## config.mk

```make
export PLATFORM = asap7
export DESIGN_NAME = ext_bus_bridge
export DESIGN_NICKNAME = d
export VERILOG_FILES = /design/src/rtl/ext_bus_pkg.sv /design/src/rtl/ext_bus_bridge_lane_seq.sv /design/src/rtl/ext_bus_bridge.sv
export SDC_FILE = /design/constraint.sdc
export NUM_CORES = 1
export LEC_CHECK = 0
export BUFFER_PORTS_ARGS = -buffer_cell BUFx4_ASAP7_75t_R
export CORE_ASPECT_RATIO = 1.1
export CORE_MARGIN = 1
export CORE_UTILIZATION = 40
export CORNER = TC
export CTS_BUF_LIST = BUFx4_ASAP7_75t_R BUFx8_ASAP7_75t_R
export CTS_CLUSTER_DIAMETER = 15
export DETAILED_ROUTE_END_ITERATION = 8
export GPL_ROUTABILITY_DRIVEN = 1
export SKIP_CTS_REPAIR_TIMING = 1
export SLEW_MARGIN = 20
export SYNTH_ARGS = -nofsm -noshare
export SYNTH_HDL_FRONTEND = slang
export SYNTH_HIERARCHICAL = 1
export SYNTH_MINIMUM_KEEP_SIZE = 0
export SYNTH_SLANG_ARGS = --single-unit
```

## constraint.sdc

```tcl
# times in ps, capacitances in fF
create_clock -name clk -period 340 [get_ports clk]
set_clock_uncertainty 20 [all_clocks]
set_input_delay 102 -clock clk [delete_from_list [all_inputs] [get_ports clk]]
set_output_delay 102 -clock clk [all_outputs]
set_load 2 [all_outputs]
```

## src/rtl/ext_bus_pkg.sv

```systemverilog
// ext_bus_pkg: shared types and helpers for the external bus bridge.
//   bus_state_t : bridge sequencer states
//   calc_nl     : byte lanes for a CPU data width
//   calc_ab     : byte-index width for a CPU data width
package ext_bus_pkg;

    typedef enum logic [2:0] {
        IDLE,
        A_HI,
        A_MID,
        A_LO,
        DATA,
        HOLD,
        DONE,
        RECOV
    } bus_state_t;

    function automatic int calc_nl(input int rv);
        return rv / 8;
    endfunction

    function automatic int calc_ab(input int rv);
        return $clog2(rv / 8);
    endfunction

endpackage

```

## src/rtl/ext_bus_bridge_lane_seq.sv

```systemverilog
// lane_seq: next-set-bit finder over the remaining byte-lane mask.
//   mask : lanes not yet transferred
//   idx  : lowest set lane in mask (next lane to transfer)
//   rest : mask with that lane removed
//   last : idx is the final lane of the transaction
module lane_seq #(
    parameter int NL = 2,
    parameter int AB = 1
) (
    input  logic [NL-1:0] mask,
    output logic [AB-1:0] idx,
    output logic [NL-1:0] rest,
    output logic          last
);

    always_comb begin
        idx = '0;
        // Descending scan so the lowest set bit is the one left standing.
        for (int i = NL - 1; i >= 0; i--) begin
            if (mask[i]) idx = AB'(i);
        end
        rest = mask & (mask - NL'(1));
        last = (rest == '0);
    end

endmodule

```

## src/rtl/ext_bus_bridge.sv

```systemverilog
// ext_bus_bridge: CPU read/write port to an 8-bit multiplexed external bus.
//   clk, reset_in (async, active-high), ena (global clock enable)
//   raddr/rreq -> rdata/rdone : read word address, lane mask, data, done pulse
//   waddr/wmask/wdata -> wdone : write word address, lane mask, data, done pulse
//   bus_out/bus_in            : multiplexed address/data byte to/from pads
//   latch_hi/latch_lo         : external address-latch strobes
//   bus_wr, bus_ind           : write strobe, byte index within the word
// Every output is registered: each transition loads the outputs of the
// state being entered.
module ext_bus_bridge
    import ext_bus_pkg::*;
#(
    parameter  int RV   = 16,
    parameter  int PV   = 18,
    parameter  int WAIT = 0,
    localparam int NL   = calc_nl(RV),
    localparam int AB   = calc_ab(RV)
) (
    input  logic             clk,
    input  logic             reset_in,
    input  logic             ena,
    input  logic [PV-AB-1:0] raddr,
    input  logic [NL-1:0]    rreq,
    output logic [RV-1:0]    rdata,
    output logic             rdone,
    input  logic [PV-AB-1:0] waddr,
    input  logic [NL-1:0]    wmask,
    input  logic [RV-1:0]    wdata,
    output logic             wdone,
    output logic [7:0]       bus_out,
    input  logic [7:0]       bus_in,
    output logic             latch_hi,
    output logic             latch_lo,
    output logic             bus_wr,
    output logic [AB-1:0]    bus_ind
);

    localparam int WA = PV - AB;

    bus_state_t      state;
    logic [WA-1:0]   addr_q;
    logic            is_wr;
    logic [NL-1:0]   rem;        // lanes not yet started
    logic [RV-1:0]   wdata_q;
    logic [2:0]      hold_cnt;
    logic            cur_last;
    logic [PV-9:0]   cache_tag;  // byte address bits [PV-1:8] last latched
    logic            cache_vld;

    // Write wins over read when both are requested.
    logic            sel_wr;
    logic [WA-1:0]   sel_addr;
    logic [NL-1:0]   sel_mask;
    logic [PV-1:0]   sel_baddr;
    logic [PV-1:0]   baddr;
    logic            sel_hit;
    logic            lane_end;
    logic [AB-1:0]   lane_idx;
    logic [NL-1:0]   lane_rest;
    logic            lane_last;
    logic [7:0]      lane_byte;

    assign sel_wr    = (wmask != '0);
    assign sel_addr  = sel_wr ? waddr : raddr;
    assign sel_mask  = sel_wr ? wmask : rreq;
    assign sel_baddr = {sel_addr, {AB{1'b0}}};
    assign baddr     = {addr_q, {AB{1'b0}}};
    assign sel_hit   = cache_vld && (sel_baddr[PV-1:8] == cache_tag);
    assign lane_end  = (hold_cnt == 3'(WAIT));
    assign lane_byte = is_wr ? wdata_q[lane_idx*8 +: 8] : 8'h00;

    lane_seq #(.NL(NL), .AB(AB)) u_lane_seq (
        .mask (rem),
        .idx  (lane_idx),
        .rest (lane_rest),
        .last (lane_last)
    );

    always_ff @(posedge clk or posedge reset_in) begin
        if (reset_in) begin
            state     <= IDLE;
            addr_q    <= '0;
            is_wr     <= 1'b0;
            rem       <= '0;
            wdata_q   <= '0;
            hold_cnt  <= '0;
            cur_last  <= 1'b0;
            cache_tag <= '0;
            cache_vld <= 1'b0;
            rdata     <= '0;
            rdone     <= 1'b0;
            wdone     <= 1'b0;
            bus_out   <= '0;
            latch_hi  <= 1'b0;
            latch_lo  <= 1'b0;
            bus_wr    <= 1'b0;
            bus_ind   <= '0;
        end else if (ena) begin
            case (state)
                IDLE: begin
                    bus_out  <= '0;
                    latch_hi <= 1'b0;
                    latch_lo <= 1'b0;
                    bus_wr   <= 1'b0;
                    bus_ind  <= '0;
                    rdone    <= 1'b0;
                    wdone    <= 1'b0;
                    if (sel_mask != '0) begin
                        addr_q  <= sel_addr;
                        is_wr   <= sel_wr;
                        rem     <= sel_mask;
                        wdata_q <= wdata;
                        if (sel_hit) begin
                            state    <= A_LO;
                            bus_out  <= sel_baddr[7:0];
                            latch_lo <= 1'b1;
                        end else begin
                            state    <= A_HI;
                            bus_out  <= 8'(sel_baddr[PV-1:16]);
                            latch_hi <= 1'b1;
                        end
                    end
                end
                A_HI: begin
                    state     <= A_MID;
                    bus_out   <= baddr[15:8];
                    latch_hi  <= 1'b1;
                    latch_lo  <= 1'b1;
                    cache_tag <= baddr[PV-1:8];
                    cache_vld <= 1'b1;
                end
                A_MID: begin
                    state    <= A_LO;
                    bus_out  <= baddr[7:0];
                    latch_hi <= 1'b0;
                    latch_lo <= 1'b1;
                end
                A_LO: begin
                    latch_lo <= 1'b0;
                    state    <= DATA;
                    bus_ind  <= lane_idx;
                    bus_out  <= lane_byte;
                    bus_wr   <= is_wr;
                    cur_last <= lane_last;
                    rem      <= lane_rest;
                    hold_cnt <= '0;
                end
                DATA, HOLD: begin
                    if (lane_end) begin
                        if (!is_wr) rdata[bus_ind*8 +: 8] <= bus_in;
                        hold_cnt <= '0;
                        if (cur_last) begin
                            state   <= DONE;
                            bus_out <= '0;
                            bus_wr  <= 1'b0;
                            bus_ind <= '0;
                            rdone   <= !is_wr;
                            wdone   <= is_wr;
                        end else begin
                            state    <= DATA;
                            bus_ind  <= lane_idx;
                            bus_out  <= lane_byte;
                            bus_wr   <= is_wr;
                            cur_last <= lane_last;
                            rem      <= lane_rest;
                        end
                    end else begin
                        state    <= HOLD;
                        hold_cnt <= hold_cnt + 3'd1;
                    end
                end
                DONE: begin
                    state <= RECOV;
                    rdone <= 1'b0;
                    wdone <= 1'b0;
                end
                RECOV:   state <= IDLE;
                default: state <= IDLE;
            endcase
        end
    end

endmodule

```

# Yosys cells after proc, flatten, opt, wreduce, memory -nomap -nowiden
# Cells that the tools add are included.
# classes
n_shift	3
add_sub_neg	3
mux	43
reduce_logical	28
n_eq_ne	12
bitwise_logic	2
# op_table
operator	count
8-bit two-way mux	5
8-bit one-hot mux with 5 select lines	1
4-bit negation with 34-bit output	1
8-bit by 34-bit variable shift with 16-bit output, first input constant	1
8-bit by 34-bit variable part select with 16-bit output	1
3-bit one-hot mux with 7 select lines	1
17-bit two-way mux	1
16-bit bitwise mux	1
1-bit two-way mux	16
16-bit by 5-bit variable part select with 8-bit output	1
3-bit == test, second input constant	4
2-bit two-way mux	6
1-bit one-hot mux with 3 select lines	4
3-bit AND reduction	4
10-bit == test	1
2-bit AND reduction	5
3-bit two-way mux	3
3-bit nonzero test	3
2-bit inequality test, second input constant	4
4-bit AND reduction	2
2-bit nonzero test	4
3-bit by 2-bit == test with 1-bit output, second input constant	2
3-bit logical NOT	2
1-bit one-hot mux with 2 select lines	3
13 further kinds	15
# totals
input_bits	65
wordCells	108
ff_bits	84

# Longest topological paths before layout
# Gate-level depths: netlist of the first run.
# logic_depth
depth_word	7
depth_mapped	9

# Hierarchy
# Netlist of the first run, hierarchy kept.
# modules_own_cells
module	instances	seq_area_each_um2	area_per_inst_um2	cells_per_inst
ext_bus_bridge	1	31.843	68.030	494
lane_seq	1	0.000	0.481	6

# Worst setup path before layout of the first run
# No wires, ideal clock.
# synth_timing
kind	in2reg
from	input wmask[1]
to	register bus_out[2]
setup_time_ps	18.8
path_buffers	2
cell_stages	9
arrival_time_ps	330.3
path_slack_ps	-29.1
path_cell_list	BUFx6f -> OA21x2 -> AO21x1 -> XOR2x2 -> AND4x1 -> AND3x2 -> BUFx6f -> AND3x1 -> OA21x2
# synth_via
elab_chain_cells	7
# synth_rtl
element	line	source
start: declaration	ext_bus_bridge.sv:27	input logic [NL-1:0] wmask,
2-bit nonzero test	ext_bus_bridge.sv:63	assign sel_wr = (wmask != '0);
17-bit two-way mux	ext_bus_bridge.sv:64	assign sel_addr = sel_wr ? waddr : raddr;
10-bit == test	ext_bus_bridge.sv:68	assign sel_hit = cache_vld && (sel_baddr[PV-1:8] == cache_tag);
1-bit logical AND	ext_bus_bridge.sv:68	
8-bit two-way mux	ext_bus_bridge.sv:113	if (sel_hit) begin
8-bit two-way mux (*)	ext_bus_bridge.sv:108	if (sel_mask != '0) begin
8-bit one-hot mux with 5 select lines (*)	ext_bus_bridge.sv:99	case (state)
end signal: assignment	ext_bus_bridge.sv:115	bus_out <= sel_baddr[7:0];
end signal: assignment	ext_bus_bridge.sv:119	bus_out <= 8'(sel_baddr[PV-1:16]);
end signal: assignment	ext_bus_bridge.sv:126	bus_out <= baddr[15:8];
end: declaration	ext_bus_bridge.sv:30	output logic [7:0] bus_out,
# Mark *: on every way between the ends. The rest lies on a longest branch, timed or not.
# A chain may end at the register's enable or synchronous reset.

# Final worst setup path of the first run
# layout_timing
from	input wmask[0]
to	register bus_out[1]
# Same word-level chain as after synthesis.

==> results of run 1 <==
## state kept, by name, indices dropped and copies added (netlist names), 2 cells and up
signal	flops
hold_cnt	3
addr_q	17
wdata_q	16
rem	2
rdata	16
state	3
bus_out	8
cache_tag	10
## critical path: stages
cell	delay, ps
BUFx4	30
NOR2x2	28
AO21x1	32
XOR2x2	35
AND4x1	35
AND3x4	39
AND3x1	30
OA31x2	26
## power by group
part	internal, W	switching (W)
clock	0.0000678	0.000113
combinational	0.000475	0.000384
sequential	0.000500	0.0000960
total	0.00104	0.000593
## metal layers
metal	part of all wire, %	wire length [um]	vias up	GRT usage [%]
M3	50	761	295	17.3
M2	38	580	2768	18.2
M1	-	-	1939	-
M6	0	0	0	0
M7	0	0	-	0
M4	8.6	131	55	2.68
M5	3.4	52	0	2.62
## logic make-up (layout without fill, tap and decap cells)
group	Yosys count	in the layout	share of synthesized area [%]
simple gates	130	130	17.5
other cells	2	85	0.128
xor+xnor	13	13	3.04
compound gates	169	169	24.7
buf+inv	102	213	8.21
flops	84	84	46.5
## layout by cell type (no fill, tap or decap), types with 2 or more instances in the layout
cell / Yosys / routed
AO32x1: 3 / 3
INVx5: 0 / 2
AND2x4: 2 / 2
XNOR2x2: 3 / 3
AO21x1: 74 / 74
XOR2x2: 10 / 10
AO221x1: 2 / 2
AO22x1: 6 / 6
BUFx3: 1 / 23
OA211x2: 9 / 9
INVx1: 73 / 72
INVx2: 0 / 2
OA21x2: 64 / 64
DFFASRHQNx1: 84 / 84
AND3x1: 17 / 17
NOR2x1: 28 / 28
BUFx6f: 4 / 5
TIEHIx1: 1 / 84
NAND2x1: 39 / 39
INVx6: 0 / 2
AND2x2: 15 / 15
AOI21x1: 7 / 7
AND4x1: 5 / 5
AND5x1: 2 / 2
OR3x1: 14 / 14
OAI21x1: 2 / 2
BUFx4: 0 / 103
INVx4: 1 / 2
## cell type report
cell class | instances | area [um^2] | share of cell area, %
Clock buffer | 10 | 1.09 | 1.26
Clock inverter | 6 | 0.583 | 0.670
Inverter | 74 | 3.30 | 3.78
Multi-Input combinational cell | 312 | 31.1 | 35.7
Sequential cell | 84 | 31.8 | 36.6
Tap cell | 100 | 2.92 | 3.35
Tie cell | 85 | 3.72 | 4.27
Timing Repair Buffer | 123 | 12.5 | 14.4
## worst max-delay path by stage
stage,to,cells past startpoint
floorplan,bus_out[2],9
finish,bus_out[1],8
global placement,bus_out[1],8
detailed placement,bus_out[1],8
CTS,bus_out[1],8
global route,bus_out[1],8
## through the flow
| step | setup TNS (ps) | hold WS, ps | total power (W) | area (um^2) |
|---|---|---|---|---|
| 2_1_floorplan | -170 | 33.9 | 0.00127 | 72.8 |
| 3_3_place_gp | -1774 | 36.6 | 0.00146 | 85.3 |
| 3_5_place_dp | -1866 | 36.8 | 0.00146 | 85.3 |
| 4_1_cts | -2.44 | 35.9 | 0.00164 | 87.0 |
| 5_1_grt | 0 | 34.6 | 0.00170 | 87.1 |
| 6_report | 0 | 36.2 | 0.00164 | 87.1 |
==> impl_metrics.py, run 1 <==
metrics = {
    "final_layout": {
        "areaGrowthSynthToFinish_pct": 27.1,
        "layoutNonFillerInstCount": 794,
        "nNetsFinal": 754,
        "final.fill_count": 928,
        "antenna_cells": 0,
        "fin_util_pct": 51.9,
        "layout-drive-gt1-share_pct": 36.3,
    },
    "pwr": {
        "vdd_ir_drop_max_uv": 3990,
        "powerDensity_nw_per_um2": 18800,
        "p_leak_nw": 63.0,
    },
    "floorplanning": {
        "die_w_um": 14.5,
        "chipHeight_um": 15.7,
        "dieArea_um2": 228,
        "initial_utilization_pct": 40.9,
        "rows": 50,
        "ioPinCount": 95,
        "core_um2": 168,
    },
    "setup_path": {
        "crit_fanout": 12,
        "worstPathArrival_ps": 361,
        "r2r_end": "rem[0]",
        "ff2ff_setup_slack_ps": 20,
        "start_kind": "input port",
        "critPathCaptureType": "register",
        "critPathLaunch": "wmask[0]",
        "crit_type": "in2reg",
        "r2r_cells": 8,
        "worstReg2RegStart": "state[2]",
        "critical_path_required_ps": 369,
    },
    "placed_design": {
        "routabilityCongestion": 0.557,
        "dp_cells": 778,
        "port_buffers": 94,
        "post-place-ws_ps": -72.5,
        "dp_hpwl_um": 1130,
    },
    "logic_synthesis": {
        "syn_inst": 500,
        "synth.largest_area_cell": "DFFASRHQNx1",
        "seq_area_frac_synth_pct": 46.5,
        "ys_ff_latch": 84,
        "yosysMostFrequentCell": "DFFASRHQNx1",
        "synth_flop_cell": "DFFASRHQNx1",
        "synth_top_cell_area_share_pct": 46.5,
        "synth_area_leaders": "DFFASRHQNx1 (46%), OA21x2 (9.5%), AO21x1 (9.4%), NAND2x1 (5.0%), INVx1 (4.7%)",
        "synthArstFlopShare_pct": 100,
        "yosysWarnings": 33,
        "ys_types": 36,
        "yosys-top-cells-count": "DFFASRHQNx1 (84), AO21x1 (74), INVx1 (73), OA21x2 (64), NAND2x1 (39)",
        "syn_area_um2": 68.5,
        "avgSynthCellArea_um2": 0.137,
    },
    "global_routing": {
        "grt_pass1_vias": 4878,
        "grt_max_degree": 85,
        "grt.overflow.total": 0,
        "grt_pass1_wl_um": 2420,
        "grt.total_usage_pct": 8.38,
    },
    "drt": {
        "drt_iter0_drc": 106,
        "drt_wl_total_um": 1530,
        "drtPass1Iterations": 4,
        "routed_via_density": 6.37,
        "routedWlPerCell_um": 1.92,
        "num_vias": 5057,
        "ant_nets": 0,
        "route.detailed.drc": 0,
    },
    "outcome": {
        "status": "complete, no violations",
    },
    "timing": {
        "fmax_mhz": 3010,
        "max_slew_margin_pct": 60.8,
        "hold_viol_final": 0,
        "drv_slew": 0,
        "setup_viol": 0,
        "finalCriticalPeriod_ps": 333,
        "worst_pin_slew_ps": 126,
        "min_period_over_period_pct": 97.9,
        "rsz0062_at_grt": "false",
        "worst_slack_ps": 7.28,
    },
    "clock_network": {
        "numCtsBuffers": 9,
        "root_buffer": "BUFx4",
        "clkTransAtPathRegs_ps": 28,
        "clk_latency_ps": 66,
        "cts_buffer_depth": 2,
        "htree_levels": 3,
        "cts.sinks": 84,
        "cts_tree": "built",
    },
    "min_path": {
        "holdCritPathClass": "reg2reg",
        "hold_start": "cache_vld",
        "hold_path_depth": 1,
        "whs_endpoint": "cache_vld",
    },
    "flow_run": {
        "drv_cap": 0,
    },
}
No activity file was read; power rests on OpenSTA's default activity.
==> run 2, diff against run 1 <==
--- a/config.mk
+++ b/config.mk
@@ -14,6 +14,7 @@
 export CTS_CLUSTER_DIAMETER = 15
 export DETAILED_ROUTE_END_ITERATION = 8
 export GPL_ROUTABILITY_DRIVEN = 1
+export MAX_ROUTING_LAYER = M5
 export SKIP_CTS_REPAIR_TIMING = 1
 export SLEW_MARGIN = 20
 export SYNTH_ARGS = -nofsm -noshare
==> run 2 against run 1 <==
  * Non-clock buffer count is the same
  * Critical endpoint unchanged
  * Critical path type unchanged
  * Clock-buffer cell count shrank 1
  * Sequential power is essentially flat
  * Critical path depth is the same
==> impl_metrics.py, run 2 (synthesis gave the netlist of run 1 again) <==
metrics = {
    "outcome": {
        "status": "complete, no violations",
    },
    "timing": {
        "hold_viol_final": 0,
        "drv_slew": 0,
        "finalCriticalPeriod_ps": 333,
        "min_period_over_period_pct": 98.0,
        "fmax_mhz": 3000,
        "fin_tns_setup_ps": 0,
        "setup_viol": 0,
        "max_slew_margin_pct": 50.9,
        "worst_pin_slew_ps": 157,
        "rsz0062_at_grt": "false",
    },
    "min_path": {
        "hold_path_depth": 1,
        "whs_endpoint": "cache_vld",
        "hold_start": "cache_vld",
        "holdCritPathClass": "reg2reg",
    },
    "setup_path": {
        "critPathMaxStageDelay_ps": 39,
        "crit_slowest_cell": "AND3x4",
        "critPathCaptureType": "register",
        "start_kind": "input port",
        "ff2ff_setup_slack_ps": 20,
        "worstPathArrival_ps": 361,
        "worstReg2RegStart": "state[2]",
        "critical_path_required_ps": 368,
        "path_cells": "BUFx4 -> NOR2x2 -> AO21x1 -> XOR2x2 -> AND4x1 -> AND3x4 -> AND3x1 -> OA31x2",
        "crit_fanout": 12,
        "cp_num_buf_inv": 1,
        "r2r_end": "rem[1]",
        "crit_type": "in2reg",
        "r2r_cells": 8,
        "crit_family": "simple AND/OR/NAND/NOR gates",
    },
    "clock_network": {
        "numCtsBuffers": 9,
        "cts_buffer_depth": 2,
        "cts.sinks": 84,
        "clk_latency_ps": 65,
        "cts_tree": "built",
        "root_buffer": "BUFx4",
        "clkTransAtPathRegs_ps": 27,
        "htree_levels": 3,
    },
    "drt": {
        "drt_wl_total_um": 1520,
        "routed_via_density": 6.31,
        "num_vias": 5003,
        "drt_iter0_drc": 115,
        "route.m3.wl_um": 768,
        "route.detailed.drc": 0,
        "drtPass1Iterations": 4,
        "ant_nets": 0,
        "drt-m2-wl_um": 596,
        "routedWlPerCell_um": 1.91,
        "wl_m4_um": 97,
    },
    "pwr": {
        "power.switching_w": 0.000584,
        "pwr-share-clk_pct": 10.0,
        "sequentialPowerShare_pct": 36.9,
        "internal-power_w": 0.00103,
        "power_frac_comb_pct": 53.1,
        "sw_frac_of_total_pct": 36.2,
        "power_w": 0.00162,
        "p_leak_nw": 62.5,
        "powerDensity_nw_per_um2": 18600,
        "vdd_ir_drop_max_uv": 4140,
    },
    "flow_run": {
        "drv_cap": 0,
    },
    "final_layout": {
        "reg_top3": "addr_q (17), rdata (16), wdata_q (16)",
        "mostFrequentLayoutCells": "BUFx4 (103), DFFASRHQNx1 (84), TIEHIx1 (84)",
        "areaGrowthSynthToFinish_pct": 26.7,
        "layoutNonFillerInstCount": 793,
        "regMostFlops": "addr_q",
        "largest_register_ffs": 17,
        "design_area_um2": 86.8,
        "nNetsFinal": 754,
        "final_common_cell": "BUFx4",
        "layout-drive-gt1-share_pct": 36.2,
        "antenna_cells": 0,
    },
    "placed_design": {
        "dp_hpwl_um": 1130,
        "placed_area_um2": 85.3,
        "routabilityCongestion": 0.603,
        "port_buffers": 94,
        "dp_cells": 778,
    },
    "floorplanning": {
        "rows": 50,
        "ioPinCount": 95,
        "die_w_um": 14.5,
        "initial_utilization_pct": 40.9,
        "chipHeight_um": 15.7,
        "core_um2": 168,
        "dieArea_um2": 228,
    },
    "global_routing": {
        "grt_max_degree": 85,
        "grt.overflow.total": 0,
        "grt.total_usage_pct": 10.8,
        "grt_pass1_wl_um": 2400,
        "grt_pass1_vias": 4882,
    },
}
## run 2: changes by cell type in the layout (fill, tap and decap cells not counted), sizes merged
cell  previous run  this run
BUF            133       132
## run 2: power by group through the flow
stage | logic [W] | registers, W | clock network (W)
after floorplan | 0.000684 | 0.000588 | 0
after global placement | 0.000849 | 0.000606 | 0
after detailed placement | 0.000857 | 0.000606 | 0
after CTS | 0.000860 | 0.000597 | 0.000165
after global routing | 0.000897 | 0.000605 | 0.000173
final | 0.000857 | 0.000597 | 0.000162
## run 2: stage by stage
| step | setup slack [ps] | hold slack, ps | util, % |
|---|---|---|---|
| detailed placement | -70.2 | 36.2 | 50.9 |
| floorplan | -24.3 | 33.9 | - |
| global placement | -64.2 | 36.5 | 50.9 |
| finish | 6.83 | 37.0 | 51.8 |
| CTS | -0.599 | 36.4 | 51.7 |
| global route | 4.74 | 35.6 | 51.8 |
## run 2: cell type report
cell class                 instances  area, um^2
sequential                        84        31.8
fill                             926        80.9
tie                               85        3.72
timing repair buffer             123        12.5
clock inverter                     6       0.496
multi-input combinational        312        31.1
inverter                          74        3.30
clock buffer                       9       0.919
tap                              100        2.92
## run 2: per-layer routing
metal  vias up  GRT usage [%]  share of wire, %
M4          59           1.80               6.4
M1        1938              -                 -
M6           0              -                 0
M3         274           17.4                51
M5           0           2.96               3.6
M7           -              -                 0
M2        2732           18.3                39
## run 2: worst max path at each step
stage,start,endpoint,slack (ps),depth (start not counted)
final,wmask[1],bus_out[1],7,8
after global routing,wmask[1],bus_out[1],5,8
after CTS,wmask[1],bus_out[1],-0.6,8
after detailed placement,wmask[1],bus_out[1],-70,8
after global placement,wmask[1],bus_out[1],-64,8
after floorplan,wmask[0],bus_out[2],-24,9
==> run 3, diff against run 2 <==
--- a/config.mk
+++ b/config.mk
@@ -5,6 +5,7 @@
 export SDC_FILE = /design/constraint.sdc
 export NUM_CORES = 1
 export LEC_CHECK = 0
+export ABC_CLOCK_PERIOD_IN_PS = 340
 export BUFFER_PORTS_ARGS = -buffer_cell BUFx4_ASAP7_75t_R
 export CORE_ASPECT_RATIO = 1.1
 export CORE_MARGIN = 1
@@ -19,6 +20,4 @@
 export SLEW_MARGIN = 20
 export SYNTH_ARGS = -nofsm -noshare
 export SYNTH_HDL_FRONTEND = slang
-export SYNTH_HIERARCHICAL = 1
-export SYNTH_MINIMUM_KEEP_SIZE = 0
 export SYNTH_SLANG_ARGS = --single-unit
==> run 3 against run 2 <==
  * Cell count is 0.25% higher
  * Via count is 4.5% higher
  * Worst setup slack better by 3.2 ps
  * Critical path depth is 1 lower
  * Largest cell class is now multi-input combinational cells
  * Global-route usage is 0.23 points higher
  * Cell area is 3.2% higher
  * Clock-buffer cell count is 2 higher
  * Combinational power is 4.1% higher
==> impl_metrics.py, run 3 <==
metrics = {
    "final_layout": {
        "multiInputGateArea_um2": 33.1,
        "layout-drive-gt1-share_pct": 39.9,
        "fin_util_pct": 53.0,
        "reg_top3": "addr_q (17), rdata (16), wdata_q (16)",
        "largest_register_ffs": 17,
        "seq_area_um2": 31.8,
        "areaGrowthSynthToFinish_pct": 29.1,
        "final_common_cell": "BUFx4",
        "final.fill_count": 915,
        "nNetsFinal": 755,
        "regMostFlops": "addr_q",
        "antenna_cells": 0,
        "design_area_um2": 89.6,
        "mostFrequentLayoutCells": "BUFx4 (104), DFFASRHQNx1 (84), TIEHIx1 (84)",
    },
    "floorplanning": {
        "ioPinCount": 95,
        "rows": 50,
        "chipHeight_um": 15.8,
        "core_um2": 169,
        "die_w_um": 14.6,
        "dieArea_um2": 230,
        "initial_utilization_pct": 41.0,
    },
    "clock_network": {
        "clk_latency_ps": 66,
        "root_buffer": "BUFx4",
        "cts_tree": "built",
        "htree_levels": 3,
        "clkTransAtPathRegs_ps": 27,
        "numCtsBuffers": 9,
        "cts_buffer_depth": 2,
        "cts.sinks": 84,
    },
    "drt": {
        "drt_iter0_drc": 118,
        "wl_m4_um": 106,
        "routed_via_density": 6.57,
        "ant_nets": 0,
        "drt-m2-wl_um": 601,
        "drtPass1Iterations": 4,
        "num_vias": 5226,
        "route.m3.wl_um": 778,
        "routedWlPerCell_um": 1.97,
        "route.detailed.drc": 0,
        "drt_wl_total_um": 1560,
    },
    "setup_path": {
        "worstPathArrival_ps": 357,
        "crit_family": "simple AND/OR/NAND/NOR gates",
        "critPathCaptureType": "register",
        "critical_path_required_ps": 367,
        "cp_num_buf_inv": 1,
        "critPathMaxStageDelay_ps": 48,
        "crit_slowest_cell": "AND4x2",
        "crit_type": "in2reg",
        "start_kind": "input port",
        "crit_fanout": 12,
        "path_cells": "BUFx4 -> NOR2x2 -> AO21x1 -> OA221x2 -> AND5x2 -> AND4x2 -> AO21x2",
    },
    "pwr": {
        "vdd_ir_drop_max_uv": 3690,
        "powerDensity_nw_per_um2": 18400,
        "p_leak_nw": 66.2,
    },
    "timing": {
        "finalCriticalPeriod_ps": 330,
        "min_period_over_period_pct": 97.1,
        "hold_viol_final": 0,
        "worst_pin_slew_ps": 98.6,
        "max_slew_margin_pct": 69.2,
        "rsz0062_at_grt": "false",
        "setup_viol": 0,
        "drv_slew": 0,
        "fmax_mhz": 3030,
    },
    "placed_design": {
        "routabilityCongestion": 0.604,
        "placed_area_um2": 87.8,
        "port_buffers": 94,
        "dp_hpwl_um": 1220,
    },
    "logic_synthesis": {
        "syn_inst": 479,
        "synth_area_leaders": "DFFASRHQNx1 (46%), OA21x2 (10%), NAND2x1 (8.3%), AO21x1 (6.6%), INVx1 (3.1%)",
        "synth.largest_area_cell": "DFFASRHQNx1",
        "synthArstFlopShare_pct": 100,
        "synth_top_cell_area_share_pct": 45.9,
        "yosys-top-cells-count": "DFFASRHQNx1 (84), OA21x2 (69), NAND2x1 (66), AO21x1 (52), INVx1 (49)",
        "yosysWarnings": 1,
        "syn_area_um2": 69.4,
        "ys_types": 34,
        "synth_flop_cell": "DFFASRHQNx1",
        "ys_ff_latch": 84,
        "avgSynthCellArea_um2": 0.145,
        "yosysMostFrequentCell": "DFFASRHQNx1",
        "seq_area_frac_synth_pct": 45.9,
    },
    "global_routing": {
        "grt.overflow.total": 0,
        "grt_pass1_vias": 5057,
        "grt.total_usage_pct": 11.1,
        "grt_pass1_wl_um": 2480,
        "grt_max_degree": 38,
    },
    "min_path": {
        "holdCritPathClass": "reg2reg",
    },
    "outcome": {
        "status": "complete, no violations",
    },
    "flow_run": {
        "drv_cap": 0,
    },
}
-- run 3: cell count changes in the layout (fill, tap and decap cells not counted), sizes merged, moves of 3 or more --
cell / before / now
OAI22: 0 / 8
AO32: 3 / 12
BUF: 132 / 151
OA21: 64 / 69
OR3: 14 / 3
INV: 80 / 54
AO21: 74 / 64
OA211: 9 / 1
NOR2: 29 / 7
AO22: 6 / 0
OR2: 2 / 5
NAND2: 40 / 66
AOI21: 7 / 17
-- run 3: path summary, 6_finish.rpt --
| kind | startpoint | end | slack [ps] | cells after the start |
|---|---|---|---|---|
| max reg2reg | state[1] | bus_out[2] | 18 | 8 |
| min in group asynchronous | reset_in | wdata_q[2] | 40 | 2 |
| min | rdone | rdone | 37 | 1 |
| max | wmask[0] | bus_out[2] | 10 | 7 |
| max in group asynchronous | reset_in | addr_q[9] | 170 | 3 |
| min reg2reg | rdone | rdone | 37 | 1 |
-- run 3: power breakdown --
group	leakage, nW	switching, W	total (W)	internal, W
combinational	49.0	0.000412	0.000892	0.000480
clock	1.94	0.000106	0.000176	0.0000700
sequential	15.3	0.000108	0.000584	0.000476
-- run 3: layout make-up --
type | instances | area share (%)
inverter | 49 | 2.43
clock inverter | 5 | 0.488
multi-input combinational | 322 | 37.0
sequential | 84 | 35.5
timing repair buffer | 140 | 15.9
tap | 100 | 3.26
tie | 84 | 4.10
clock buffer | 11 | 1.33
-- run 3: worst register-to-register path, stage by stage (launching register included) --
cell and delay (ps):
DFFASRHQNx1 82, BUFx6f 33, INVx1 16, NAND2x1 40
BUFx3 36, OAI22x1 12, AO32x1 32, AO21x1 21
AO21x2 25
-- run 3: routing by layer --
metal / part of all wire [%] / GRT usage, % / vias to the layer above
M1: - / - / 1963
M2: 38 / 18.6 / 2875
M3: 50 / 17.6 / 314
M4: 6.8 / 1.90 / 74
M5: 4.9 / 3.20 / 0
M6: 0 / - / 0
M7: 0 / - / -
-- run 3: kinds of logic (layout without fill, tap and decap cells) --
| logic type | Yosys count | in the layout | share of synthesized area (%) |
|---|---|---|---|
| buf+inv | 72 | 205 | 6.26 |
| xor+xnor | 11 | 11 | 2.69 |
| other cells | 1 | 84 | 0.0631 |
| compound gates | 182 | 182 | 27.6 |
| simple gates | 129 | 129 | 17.4 |
| flops | 84 | 84 | 45.9 |
-- run 3: through the flow --
stage / hold WS [ps] / cells / power (W) / TNS (ps) / setup slack (ps)
5_1_grt: 37.0 / 795 / 0.00171 / 0 / 6.92
2_1_floorplan: 35.9 / 562 / 0.00124 / -25.8 / -5.64
3_3_place_gp: 38.1 / 777 / 0.00147 / -1345 / -47.2
3_5_place_dp: 39.2 / 777 / 0.00148 / -1417 / -50.8
4_1_cts: 38.0 / 793 / 0.00165 / -30.4 / -2.43
6_report: 37.5 / 795 / 0.00165 / 0 / 10.0
